--- config.mk ---
export PLATFORM = asap7
export DESIGN_NAME = power_button_ctrl
export DESIGN_NICKNAME = d
export VERILOG_FILES = /design/src/rtl/power_button_ctrl.sv
export SDC_FILE = /design/constraint.sdc
export NUM_CORES = 1
export LEC_CHECK = 0
export ABC_AREA = 0
export CORE_MARGIN = 2
export CORE_UTILIZATION = 65
export CORNER = TC
export CTS_CLUSTER_SIZE = 8
export DETAILED_ROUTE_END_ITERATION = 12
export DONT_BUFFER_PORTS = 1
export PLACE_DENSITY = 0.84
export SETUP_SLACK_MARGIN = 50.0
export SKIP_CTS_REPAIR_TIMING = 1
export SLEW_MARGIN = 20
export SYNTH_ARGS = -nofsm -noshare
export SYNTH_HDL_FRONTEND = slang
export SYNTH_SLANG_ARGS = --single-unit
--- constraint.sdc ---
# times in ps, capacitances in fF
create_clock -name clk_ms -period 545 [get_ports clk_ms]
set_input_delay 136.25 -clock clk_ms [delete_from_list [all_inputs] [get_ports clk_ms]]
set_output_delay 136.25 -clock clk_ms [all_outputs]
set_load 1 [all_outputs]
--- src/rtl/power_button_ctrl.sv ---
// Power button front-end: synchronises and debounces the raw button, then sequences
// power_on / power_off requests to the engine power block based on its power status.
module power_button_ctrl #(
   parameter int unsigned DEBOUNCE_MS = 20,
   parameter int unsigned IDLE_MS     = 10000
) (
   input  logic       clk_ms,
   input  logic       rst,
   input  logic       btn_raw,
   input  logic       activity,
   input  logic       power,
   output logic       power_on,
   output logic       power_off,
   output logic       btn_db,
   output logic [2:0] state
);

   localparam int unsigned DW = (DEBOUNCE_MS > 1) ? $clog2(DEBOUNCE_MS) : 1;
   localparam int unsigned IW = (IDLE_MS > 1) ? $clog2(IDLE_MS) : 1;
   localparam logic [DW-1:0] DB_LAST   = DW'(DEBOUNCE_MS - 1);
   localparam logic [IW-1:0] IDLE_LAST = IW'(IDLE_MS - 1);

   typedef enum logic [2:0] {
      S_OFF     = 3'd0,
      S_HOLD    = 3'd1,
      S_ON_REL  = 3'd2,
      S_RUN     = 3'd3,
      S_OFF_REQ = 3'd4,
      S_OFF_REL = 3'd5
   } state_t;

   state_t          cur;
   state_t          nxt;
   logic            sync_q;
   logic            btn_s;
   logic [DW-1:0]   db_cnt;
   logic            btn_db_q;
   logic [IW-1:0]   idle_cnt;
   logic            db_rise;
   logic            idle_timeout;

   assign state = cur;

   // Two-flop synchroniser for the asynchronous button pin
   always_ff @(posedge clk_ms or negedge rst) begin
      if (!rst) begin
         sync_q <= 1'b0;
         btn_s  <= 1'b0;
      end else begin
         sync_q <= btn_raw;
         btn_s  <= sync_q;
      end
   end

   // Debouncer: level only follows btn_s after DEBOUNCE_MS consecutive differing samples
   always_ff @(posedge clk_ms or negedge rst) begin
      if (!rst) begin
         db_cnt   <= '0;
         btn_db   <= 1'b0;
         btn_db_q <= 1'b0;
      end else begin
         btn_db_q <= btn_db;
         if (btn_s == btn_db) begin
            db_cnt <= '0;
         end else if (db_cnt == DB_LAST) begin
            btn_db <= btn_s;
            db_cnt <= '0;
         end else begin
            db_cnt <= db_cnt + DW'(1);
         end
      end
   end

   assign db_rise      = btn_db & ~btn_db_q;
   assign idle_timeout = (cur == S_RUN) && (idle_cnt == IDLE_LAST) && !activity;

   // Next-state logic; the release states force a button release before re-arming
   always_comb begin
      nxt = cur;
      case (cur)
         S_OFF: begin
            if (power)       nxt = S_ON_REL;
            else if (btn_db) nxt = S_HOLD;
         end
         S_HOLD: begin
            if (power)        nxt = S_ON_REL;
            else if (!btn_db) nxt = S_OFF;
         end
         S_ON_REL: begin
            if (!btn_db) nxt = S_RUN;
         end
         S_RUN: begin
            if (!power)                       nxt = S_OFF;
            else if (db_rise || idle_timeout) nxt = S_OFF_REQ;
         end
         S_OFF_REQ: begin
            if (!power) nxt = S_OFF_REL;
         end
         S_OFF_REL: begin
            if (!btn_db) nxt = S_OFF;
         end
         default: nxt = S_OFF;
      endcase
   end

   // State register with request outputs registered from the next state
   always_ff @(posedge clk_ms or negedge rst) begin
      if (!rst) begin
         cur       <= S_OFF;
         power_on  <= 1'b0;
         power_off <= 1'b0;
      end else begin
         cur       <= nxt;
         power_on  <= (nxt == S_HOLD);
         power_off <= (nxt == S_OFF_REQ);
      end
   end

   // Inactivity counter, only counts while staying in RUN
   always_ff @(posedge clk_ms or negedge rst) begin
      if (!rst) begin
         idle_cnt <= '0;
      end else if ((cur == S_RUN) && (nxt == S_RUN) && !activity) begin
         idle_cnt <= idle_cnt + IW'(1);
      end else begin
         idle_cnt <= '0;
      end
   end

endmodule

==> impl_results.md, run 1 <==
- Number of hold-slack violations in the final timing report: 0
- Overall power: 88.1 µW
- Placed standard-cell area: 23.1 µm²
- Design Area, Final: 23.4 µm²
- Final worst-path cycle share: 0.574
- Clock sink count: 28
- Async S/R FF share, synth: 1.00
- Share of post-route cells with drive strength above 1: 0.222
- Worst supply voltage drop on vdd: 0.00268 V
- DP Worst Slack: 248 ps
- Via count of the first global-routing pass: 1,265
- Yosys top cell by area: DFFASRHQNx1
- Critical-path cell list: INVx1
- Dominant combinational cell family by area after synthesis: simple AND/OR/NAND/NOR gates
- Area grow syn2layout: 10.1%
- Adder-cell share of the synthesized area: 0
- Area fraction of the dominant cell type after synthesis: 0.499
- First-pass GRT wire length: 560 µm
- H-tree level count: 1
- Area of the mapped netlist: 21.3 µm²
- Number of clock buffers inserted by TritonCTS: 3
- Path class of the lowest-slack min-delay path: flip-flop to flip-flop
- TritonCTS clock tree: done
- Slew at the pin closest to its max-slew limit: 101 ps
- Synth unique cells: 29
- Final-layout worst hold slack: 45.0 ps
- Family of cells with the greatest summed delay on the critical path: flip-flops
- Category of the worst setup path launch point: flip-flop
- Clock Tree Root: BUFx2
- Status: finished, final reports clean
- Seq. cell area: 10.6 µm²
- Leakage component of the power: 14.6 nW
- Number of synthesized register bits: 28
- RSZ-0062 raised after global routing: no
- Sequential share of the synthesized area: 0.499
- Ranking of synthesized cells by instance count: 28 x DFFASRHQNx1, 17 x INVx1, 12 x OR4x1, 9 x NAND2x1
- Area share of xor/xnor cells in the synthesized design: 0.0528
- Weighted congestion reported at the end of routability-driven placement: 0.519
- Ant diodes: 0
- Via total after detailed routing: 1,415
- Final setup violation count: 0
- Die ar.: 94.4 µm²
- CP max stage cell: DFFASRHQNx1
- Routed Wire Length: 332 µm
- Minimum period implied by the final worst setup slack: 313 ps
- Clock group share of total power: 0.272
- Crit path buffers/inverters: 1
- Switching part of the total power: 0.369
- Half-perimeter wire length after detailed placement: 255 µm
- Part of the power in combinational logic: 0.203
- Overall routing resource usage: 0.0426
- Number of instances in the synthesized netlist: 141
- Floorplan die height: 9.72 µm
- Data required time at the worst endpoint: 409 ps
- Delay of the slowest cell on the worst path: 83 ps
- Site row count: 20
- Upper clock frequency limit: 3.20 GHz
- Fin Setup TNS: 0 ps
- CTS clk-pin slew, worst paths: 46 ps
- Max Fanout on Critical Path: 7
- Filler Cells Inserted: 130
- Post-detailed-route count of antenna-violating nets: 0
- Remaining global-route overflow: 0
- Starting density of the core: 0.701
- Clock skew after layout: 5.94 ps
- Horizontal die dimension: 9.72 µm
- Category of the critical setup timing path: flip-flop to output port
- Initial DRC Count: 91
- Core box area: 30.3 µm²
- Dominant register cell in the synthesized netlist: DFFASRHQNx1
- # port buffers: 0
- Clk Latency, worst-skew pair: 52 ps
- Area of the multi-input gates: 9.19 µm²
- Element type at the critical path end: output port
- Net switching component of the power: 32.5 µW
- Worst slew slack as a fraction of its limit: 0.684
- Simple logic cell fraction of the synthesized area: 0.278
- DR pass1 iterations: 3
- Final net count: 173
- Number of I/O pins: 11
- Final-report max-slew violation count: 0
- Drt via density: 6.84
- Synth Warn #: 1
- Most area-consuming cells after synthesis: DFFASRHQNx1 50%, OR4x1 5.8%, AND4x2 3.8%, NAND2x1 3.7%, INVx1 3.5%
- Register share of total power: 0.525
- Arr. time, crit path: 177 ps
- Internal power summed over all cells: 55.6 µW
- Maximum root-to-sink buffer count: 2
- Post-detailed-route wirelength per cell: 1.60 µm
- Cell Pwr Density: 3760 nW/µm²
- Pin count of the biggest net entering global routing: 29
- Cell with the most instances after synthesis: DFFASRHQNx1
- Final worst setup slack: 232 ps
- Max_cap viols: 0
- Post-route DRC violation count: 0
- Synth Area per Inst: 0.151 µm²
- Compound-gate portion of the synthesized area: 0.102
routing by layer:
| layer | up-vias | wire, µm | track usage |
|---|---|---|---|
| M1 | 513 | - | - |
| M2 | 803 | 112 | 0.0934 |
| M3 | 91 | 174 | 0.0871 |
| M4 | 8 | 37 | 0.0158 |
| M5 | 0 | 7 | 0.0101 |
| M6 | 0 | 0 | 0 |
| M7 | - | 0 | 0 |
per-stage QoR:
stage / std cells / utilization
detailed placement: 203 / 0.763
finish: 207 / 0.772
CTS: 207 / 0.772
global placement: 203 / 0.763
global route: 207 / 0.772
floorplan: 168 / -
cells in the final DEF (no fill, tap or decap):
| cell type | count |
|---|---|
| OR3x1 | 7 |
| AND4x1 | 3 |
| OR4x2 | 1 |
| NOR2x1 | 4 |
| AOI21x1 | 4 |
| OA21x2 | 2 |
| AO22x1 | 1 |
| NAND2x1 | 9 |
| OAI21x1 | 6 |
| AO32x1 | 1 |
| BUFx2 | 3 |
| OR4x1 | 12 |
| AND3x2 | 6 |
| AO221x2 | 1 |
| OR5x1 | 1 |
| INVx1 | 17 |
| AND4x2 | 7 |
| INVx2 | 2 |
| DFFASRHQNx1 | 28 |
| XOR2x2 | 3 |
| XNOR2x2 | 4 |
| TIEHIx1 | 28 |
| AND3x1 | 6 |
| INVx3 | 2 |
| AND2x2 | 5 |
| AO21x1 | 3 |
| OA211x2 | 1 |
power by group through the flow:
stage,clock network [mW],registers (mW),logic (mW)
finish,0.0240,0.0463,0.0179
global route,0.0266,0.0465,0.0188
CTS,0.0246,0.0461,0.0179
detailed placement,0,0.0476,0.0178
global placement,0,0.0474,0.0175
floorplan,0,0.0469,0.0172
state kept, by name (all words and copies together), names as in the netlist:
| signal | count |
|---|---|
| power_on | 1 |
| idle_cnt | 14 |
| db_cnt | 5 |
| power_off | 1 |
| btn_db_q | 1 |
| state | 3 |
| btn_s | 1 |
| sync_q | 1 |
| btn_db | 1 |
final timing paths:
path	to	from	slack [ps]	cells past startpoint
worst max-delay path	btn_db	btn_db$_DFFE_PN0P_	232	1
worst min-delay path	btn_s$_DFF_PN0_	sync_q$_DFF_PN0_	45	1
worst max register to register	idle_cnt[12]$_DFF_PN0_	idle_cnt[0]$_DFF_PN0_	241	4
worst min register to register	btn_s$_DFF_PN0_	sync_q$_DFF_PN0_	45	1
max in group asynchronous	idle_cnt[1]$_DFF_PN0_	rst	474	0
min in group asynchronous	db_cnt[2]$_DFF_PN0_	rst	52	0
cell families after synthesis:
kind of cell	Yosys count
simple gates	61
flops	28
buf+inv	25
compound gates	19
xor+xnor	7
other cells	1
final cells by class:
| class | instances | share of cell area |
|---|---|---|
| well taps | 40 | 0.0498 |
| tie cells | 28 | 0.0523 |
| clock inverters | 1 | 0.00311 |
| inverters | 20 | 0.0399 |
| flip-flops and latches | 28 | 0.453 |
| multi-input cells | 87 | 0.392 |
| clock buffers | 3 | 0.00934 |
No activity file was read; power rests on OpenSTA's default activity.
==> run 2, diff against run 1 <==
- CORE_UTILIZATION: 65 -> 56
- PLACE_DENSITY: 0.84 -> 0.77
- clock period: 545 -> 280 ps (I/O delays scaled with it)
==> run 2 against run 1 <==
  * Count of clock-buffer cells in the layout did not move
  * Worst setup slack got worse by 210 ps
  * Final area rose by 14%
  * Clock power rose by 110%
  * Sequential power rose by 83%
  * Flip-flop and latch count did not move
  * Die area rose by 9.3%
  * Critical path type is now flip-flop to flip-flop
  * Largest power group unchanged
==> impl_results.md, run 2 (synthesized netlist as in run 1, its figures left out) <==
- Cell Pwr Density: 7270 nW/µm² (was 3760 nW/µm²)
- Leading cell types in the layout, fill and taps excluded: 28 x DFFASRHQNx1, 28 x TIEHIx1, 28 x BUFx3 (was 28 x DFFASRHQNx1, 28 x TIEHIx1, 17 x INVx1)
- Initial DRC Count: 42 (was 91)
- Maximum root-to-sink buffer count: 2 (unchanged)
- First-pass GRT wire length: 571 µm (was 560 µm)
- DP Worst Slack: 8.71 ps (was 248 ps)
- Filler Cells Inserted: 187 (was 130)
- Clock Tree Root: BUFx2 (unchanged)
- Share of post-route cells with drive strength above 1: 0.360 (was 0.222)
- Element type at the critical path end: flip-flop (was output port)
- Worst slew slack as a fraction of its limit: 0.621 (was 0.684)
- Minimum period implied by the final worst setup slack: 263 ps
- Clk Latency, worst-skew pair: 54 ps (was 52 ps)
- Number of standard cells in the layout, taps in and fillers out: 244 (was 207)
- Site row count: 22 (was 20)
- Post-detailed-route wirelength per cell: 1.61 µm (was 1.60 µm)
- Number of I/O pins: 11 (unchanged)
- Final net count: 206 (was 173)
- Die ar.: 103 µm² (was 94.4 µm²)
- Largest register FFs: 14 (unchanged)
- Max_cap viols: 0 (unchanged)
- Number of hold-slack violations in the final timing report: 0 (unchanged)
- Slew at the pin closest to its max-slew limit: 121 ps (was 101 ps)
- Data required time at the worst endpoint: 321 ps (was 409 ps)
- Arr. time, crit path: 304 ps (was 177 ps)
- Area grow syn2layout: 25.4% (was 10.1%)
- RSZ-0062 raised after global routing: yes (was no)
- Remaining global-route overflow: 0 (unchanged)
- Overall power: 194 µW (was 88.1 µW)
- Via total after detailed routing: 1,560 (was 1,415)
- Post-route DRC violation count: 0 (unchanged)
- Max Fanout on Critical Path: 8 (was 7)
- Overall routing resource usage: 0.0433 (was 0.0426)
- H-tree level count: 1 (unchanged)
- Half-perimeter wire length after detailed placement: 265 µm (was 255 µm)
- Starting density of the core: 0.586 (was 0.701)
- Biggest register: idle_cnt (unchanged)
- # port buffers: 0 (unchanged)
- Number of cells in the design after placement: 220 (was 203)
- Weighted congestion reported at the end of routability-driven placement: 0.510 (was 0.519)
- CTS clk-pin slew, worst paths: 50 ps (was 46 ps)
- Path class of the lowest-slack min-delay path: input port to flip-flop (was flip-flop to flip-flop)
- Upper clock frequency limit: 3.81 GHz
- Worst supply voltage drop on vdd: 0.00297 V (was 0.00268 V)
- Clock sink count: 28 (unchanged)
- Post-detailed-route count of antenna-violating nets: 0 (unchanged)
- Routed Wire Length: 394 µm (was 332 µm)
- Pin count of the biggest net entering global routing: 29 (unchanged)
- Final worst-path cycle share: 0.938
- Status: finished, final reports clean (unchanged)
- Via count of the first global-routing pass: 1,299 (was 1,265)
- Category of the critical setup timing path: flip-flop to flip-flop (was flip-flop to output port)
- Final setup violation count: 0 (unchanged)
- Leakage component of the power: 21.2 nW (was 14.6 nW)
- Core box area: 36.2 µm² (was 30.3 µm²)
- TritonCTS clock tree: done (unchanged)
- Fin Setup TNS: 0 ps (unchanged)
- DR pass1 iterations: 2 (was 3)
- Category of the worst setup path launch point: flip-flop (unchanged)
- Number of clock buffers inserted by TritonCTS: 3 (unchanged)
- Final-report max-slew violation count: 0 (unchanged)
- Floorplan die height: 10.2 µm (was 9.72 µm)
- Ant diodes: 0 (unchanged)
- Horizontal die dimension: 10.2 µm (was 9.72 µm)
- Final worst setup slack: 17.3 ps (was 232 ps)
- Drt via density: 6.39 (was 6.84)
- Clock skew after layout: 6.15 ps (was 5.94 ps)
## run 2: cell count changes in the layout (fill, tap and decap cells not counted)
| cell | previous run | this run |
|---|---|---|
| AND3x4 | 0 | 1 |
| OR4x2 | 1 | 2 |
| BUFx2 | 3 | 5 |
| AND4x1 | 3 | 2 |
| OR4x1 | 12 | 11 |
| AND4x2 | 7 | 9 |
| BUFx3 | 0 | 28 |
| AND3x2 | 6 | 5 |
| BUFx6f | 0 | 2 |
## run 2: final timing paths
kind	startpoint	to	slack [ps]	cells after the start
setup reg to reg	idle_cnt[3]$_DFF_PN0_	idle_cnt[9]$_DFF_PN0_	17	5
hold / removal	power	power_off$_DFF_PN0_	3	2
setup / recovery	idle_cnt[3]$_DFF_PN0_	idle_cnt[9]$_DFF_PN0_	17	5
hold reg to reg	sync_q$_DFF_PN0_	btn_s$_DFF_PN0_	46	1
max in group asynchronous	rst	idle_cnt[1]$_DFF_PN0_	222	1
min in group asynchronous	rst	power_off$_DFF_PN0_	25	1
## run 2: worst max-delay path: stages, from the launching register on
cell and delay [ps]:
DFFASRHQNx1 71, OR4x2 62, BUFx3 28, OR3x1 35
NAND2x1 16, AND4x2 37
## run 2: cell type report
cell class | count | area [µm²] | share of cell area
inverters | 20 | 0.933 | 0.0350
tie cells | 28 | 1.22 | 0.0459
flip-flops and latches | 28 | 10.6 | 0.398
repair buffers | 32 | 2.89 | 0.108
multi-input cells | 88 | 9.43 | 0.354
clock inverters | 1 | 0.0729 | 0.00273
clock buffers | 3 | 0.219 | 0.00820
well taps | 44 | 1.28 | 0.0481
## run 2: metrics by stage
step / utilization / area (µm²) / hold slack (ps)
detailed placement: 0.677 / 24.6 / 47.6
floorplan: - / 22.7 / 46.6
finish: 0.736 / 26.7 / 3.45
CTS: 0.685 / 24.8 / -17.0
global route: 0.736 / 26.7 / 1.84
global placement: 0.677 / 24.6 / 47.0
## run 2: power by group
group	total, mW	internal [mW]	leakage (nW)	switching [mW]
sequential	0.0849	0.0789	4.15	0.00597
clock	0.0497	0.0128	0.281	0.0369
combinational	0.0592	0.0293	16.8	0.0299
## run 2: metal layers
layer	vias up	wire length (µm)	track usage
M3	125	206	0.0873
M5	0	8	0.0157
M4	7	49	0.0204
M1	582	-	-
M7	-	0	0
M6	0	0	0
M2	846	129	0.0881
==> run 3, diff against run 2 <==
- RECOVER_POWER: default -> 100
==> run 3 against run 2 <==
  * Register-to-register slack got worse by 7 ps
  * Cell count did not move
  * Count of clock-buffer cells in the layout is the same
  * Clock skew fell by 0.18 ps
  * Die area did not move
  * Combinational power about the same
  * Core utilization is 0.40 points lower
  * Wire length is 0.51% lower
  * Global-route usage unchanged
  * Flip-flop and latch count did not move
==> impl_results.md, run 3 (synthesized netlist as in run 1, its figures left out) <==
- Clock sink count: 28 (unchanged)
- Routed Wire Length: 392 µm (was 394 µm)
- Slew at the pin closest to its max-slew limit: 121 ps (about the same)
- CTS clk-pin slew, worst paths: 49 ps (was 50 ps)
- Final Util: 0.732 (was 0.736)
- Design Area, Final: 26.5 µm² (was 26.7 µm²)
- Number of clock buffers inserted by TritonCTS: 3 (unchanged)
- Maximum root-to-sink buffer count: 2 (unchanged)
- CP max stage cell: DFFASRHQNx1 (unchanged)
- Weighted congestion reported at the end of routability-driven placement: 0.510 (unchanged)
- Placed standard-cell area: 24.6 µm² (unchanged)
- Fraction of M4 tracks used by global routing: 0.0204 (unchanged)
- RSZ-0062 raised after global routing: yes (unchanged)
- Status: finished, final reports clean (unchanged)
- Area of the multi-input gates: 9.39 µm² (was 9.43 µm²)
- Category of the critical setup timing path: flip-flop to flip-flop (unchanged)
- TritonCTS clock tree: done (unchanged)
- Site row count: 22 (unchanged)
- Delay of the slowest cell on the worst path: 71 ps (about the same)
- # port buffers: 0 (unchanged)
- Clock Tree Root: BUFx2 (unchanged)
- Core box area: 36.2 µm² (unchanged)
- Upper clock frequency limit: 3.70 GHz (was 3.81 GHz)
- Max_cap viols: 0 (unchanged)
- Data required time at the worst endpoint: 320 ps (was 321 ps)
- GR Layer Usage M2: 0.0881 (unchanged)
- Filler Cells Inserted: 196 (was 187)
- Number of hold-slack violations in the final timing report: 0 (unchanged)
- Horizontal die dimension: 10.2 µm (unchanged)
- Half-perimeter wire length after detailed placement: 265 µm (unchanged)
- Final setup violation count: 0 (unchanged)
- Remaining global-route overflow: 0 (unchanged)
- Drt via density: 6.34 (was 6.39)
- Area grow syn2layout: 24.8% (was 25.4%)
- Number of I/O pins: 11 (unchanged)
- Minimum period implied by the final worst setup slack: 270 ps (was 263 ps)
- Leading cell types in the layout, fill and taps excluded: 28 x DFFASRHQNx1, 28 x TIEHIx1, 23 x BUFx3 (was 28 x DFFASRHQNx1, 28 x TIEHIx1, 28 x BUFx3)
- Final-report max-slew violation count: 0 (unchanged)
- Final net count: 206 (unchanged)
- Share of post-route cells with drive strength above 1: 0.335 (was 0.360)
- Final worst-path cycle share: 0.964 (was 0.938)
- Via count of the first global-routing pass: 1,299 (unchanged)
- Floorplan die height: 10.2 µm (unchanged)
- Post-detailed-route wirelength per cell: 1.61 µm (about the same)
- Worst slew slack as a fraction of its limit: 0.623 (was 0.621)
- Crit path buffers/inverters: 1 (unchanged)
- Post-route DRC violation count: 0 (unchanged)
- Family of cells with the greatest summed delay on the critical path: simple AND/OR/NAND/NOR gates (unchanged)
- Worst supply voltage drop on vdd: 0.00293 V (was 0.00297 V)
- Largest register FFs: 14 (unchanged)
- Overall routing resource usage: 0.0433 (unchanged)
- First-pass GRT wire length: 571 µm (unchanged)
- Critical-path cell list: OR4x1 -> BUFx3 -> OR3x1 -> NAND2x1 -> AND4x2 (was OR4x2 -> BUFx3 -> OR3x1 -> NAND2x1 -> AND4x2)
- Leakage component of the power: 20.7 nW (was 21.2 nW)
- Category of the worst setup path launch point: flip-flop (unchanged)
- Clk Latency, worst-skew pair: 53 ps (was 54 ps)
- Starting density of the core: 0.586 (unchanged)
- Pin count of the biggest net entering global routing: 29 (unchanged)
- Element type at the critical path end: flip-flop (unchanged)
- Path class of the lowest-slack min-delay path: input port to flip-flop (unchanged)
- DR pass1 iterations: 2 (unchanged)
- Overall power: 192 µW (was 194 µW)
- Post-detailed-route count of antenna-violating nets: 0 (unchanged)
- H-tree level count: 1 (unchanged)
- Global-route layer with the greatest usage: M2 (unchanged)
- Biggest register: idle_cnt (unchanged)
- Ant diodes: 0 (unchanged)
- Clock skew after layout: 5.96 ps (was 6.15 ps)
- Fin Setup TNS: 0 ps (unchanged)
- Arr. time, crit path: 310 ps (was 304 ps)
- Die ar.: 103 µm² (unchanged)
- Global routing M3 resource utilization: 0.0873 (unchanged)
- Max Fanout on Critical Path: 8 (unchanged)
- Register-to-register path setup slack: 10 ps (was 17 ps)
- Initial DRC Count: 41 (was 42)
- Cell Pwr Density: 7240 nW/µm² (was 7270 nW/µm²)
- Seq. cell area: 10.6 µm² (unchanged)
- Via total after detailed routing: 1,548 (was 1,560)
==> run 3: layout make-up <==
cell class	instances	share of cell area
tie	28	0.0462
tap	44	0.0484
multi-input combinational	88	0.354
timing repair buffer	32	0.106
clock inverter	1	0.00275
inverter	20	0.0341
sequential	28	0.400
clock buffer	3	0.00825
==> run 3: routing by layer <==
layer | routed length, µm | up-vias | share of wire
M1 | - | 582 | -
M2 | 127 | 848 | 0.32
M3 | 205 | 111 | 0.52
M4 | 48 | 7 | 0.12
M5 | 10 | 0 | 0.026
M6 | 0 | 0 | 0
M7 | 0 | - | 0
==> run 3: metrics by stage <==
step,setup slack (ps),cells,hold slack (ps)
2_1_floorplan,19.4,168,46.6
3_3_place_gp,14.8,220,47.0
3_5_place_dp,8.71,220,47.6
4_1_cts,5.59,224,-17.0
5_1_grt,8.20,244,1.32
6_report,10.0,244,3.86
==> run 3: where the power goes <==
part	leakage, nW	total (mW)	internal, mW	switching [mW]
Clock	0.281	0.0489	0.0127	0.0361
Combinational	16.3	0.0589	0.0289	0.0300
Sequential	4.15	0.0841	0.0789	0.00516
==> run 3: worst paths after layout <==
check | end | depth (start not counted) | startpoint
min in group asynchronous | power_off$_DFF_PN0_ | 1 | rst
worst max register to register | idle_cnt[9]$_DFF_PN0_ | 5 | idle_cnt[3]$_DFF_PN0_
worst min register to register | btn_s$_DFF_PN0_ | 1 | sync_q$_DFF_PN0_
worst max-delay path | idle_cnt[9]$_DFF_PN0_ | 5 | idle_cnt[3]$_DFF_PN0_
max in group asynchronous | idle_cnt[1]$_DFF_PN0_ | 1 | rst
worst min-delay path | power_off$_DFF_PN0_ | 2 | power
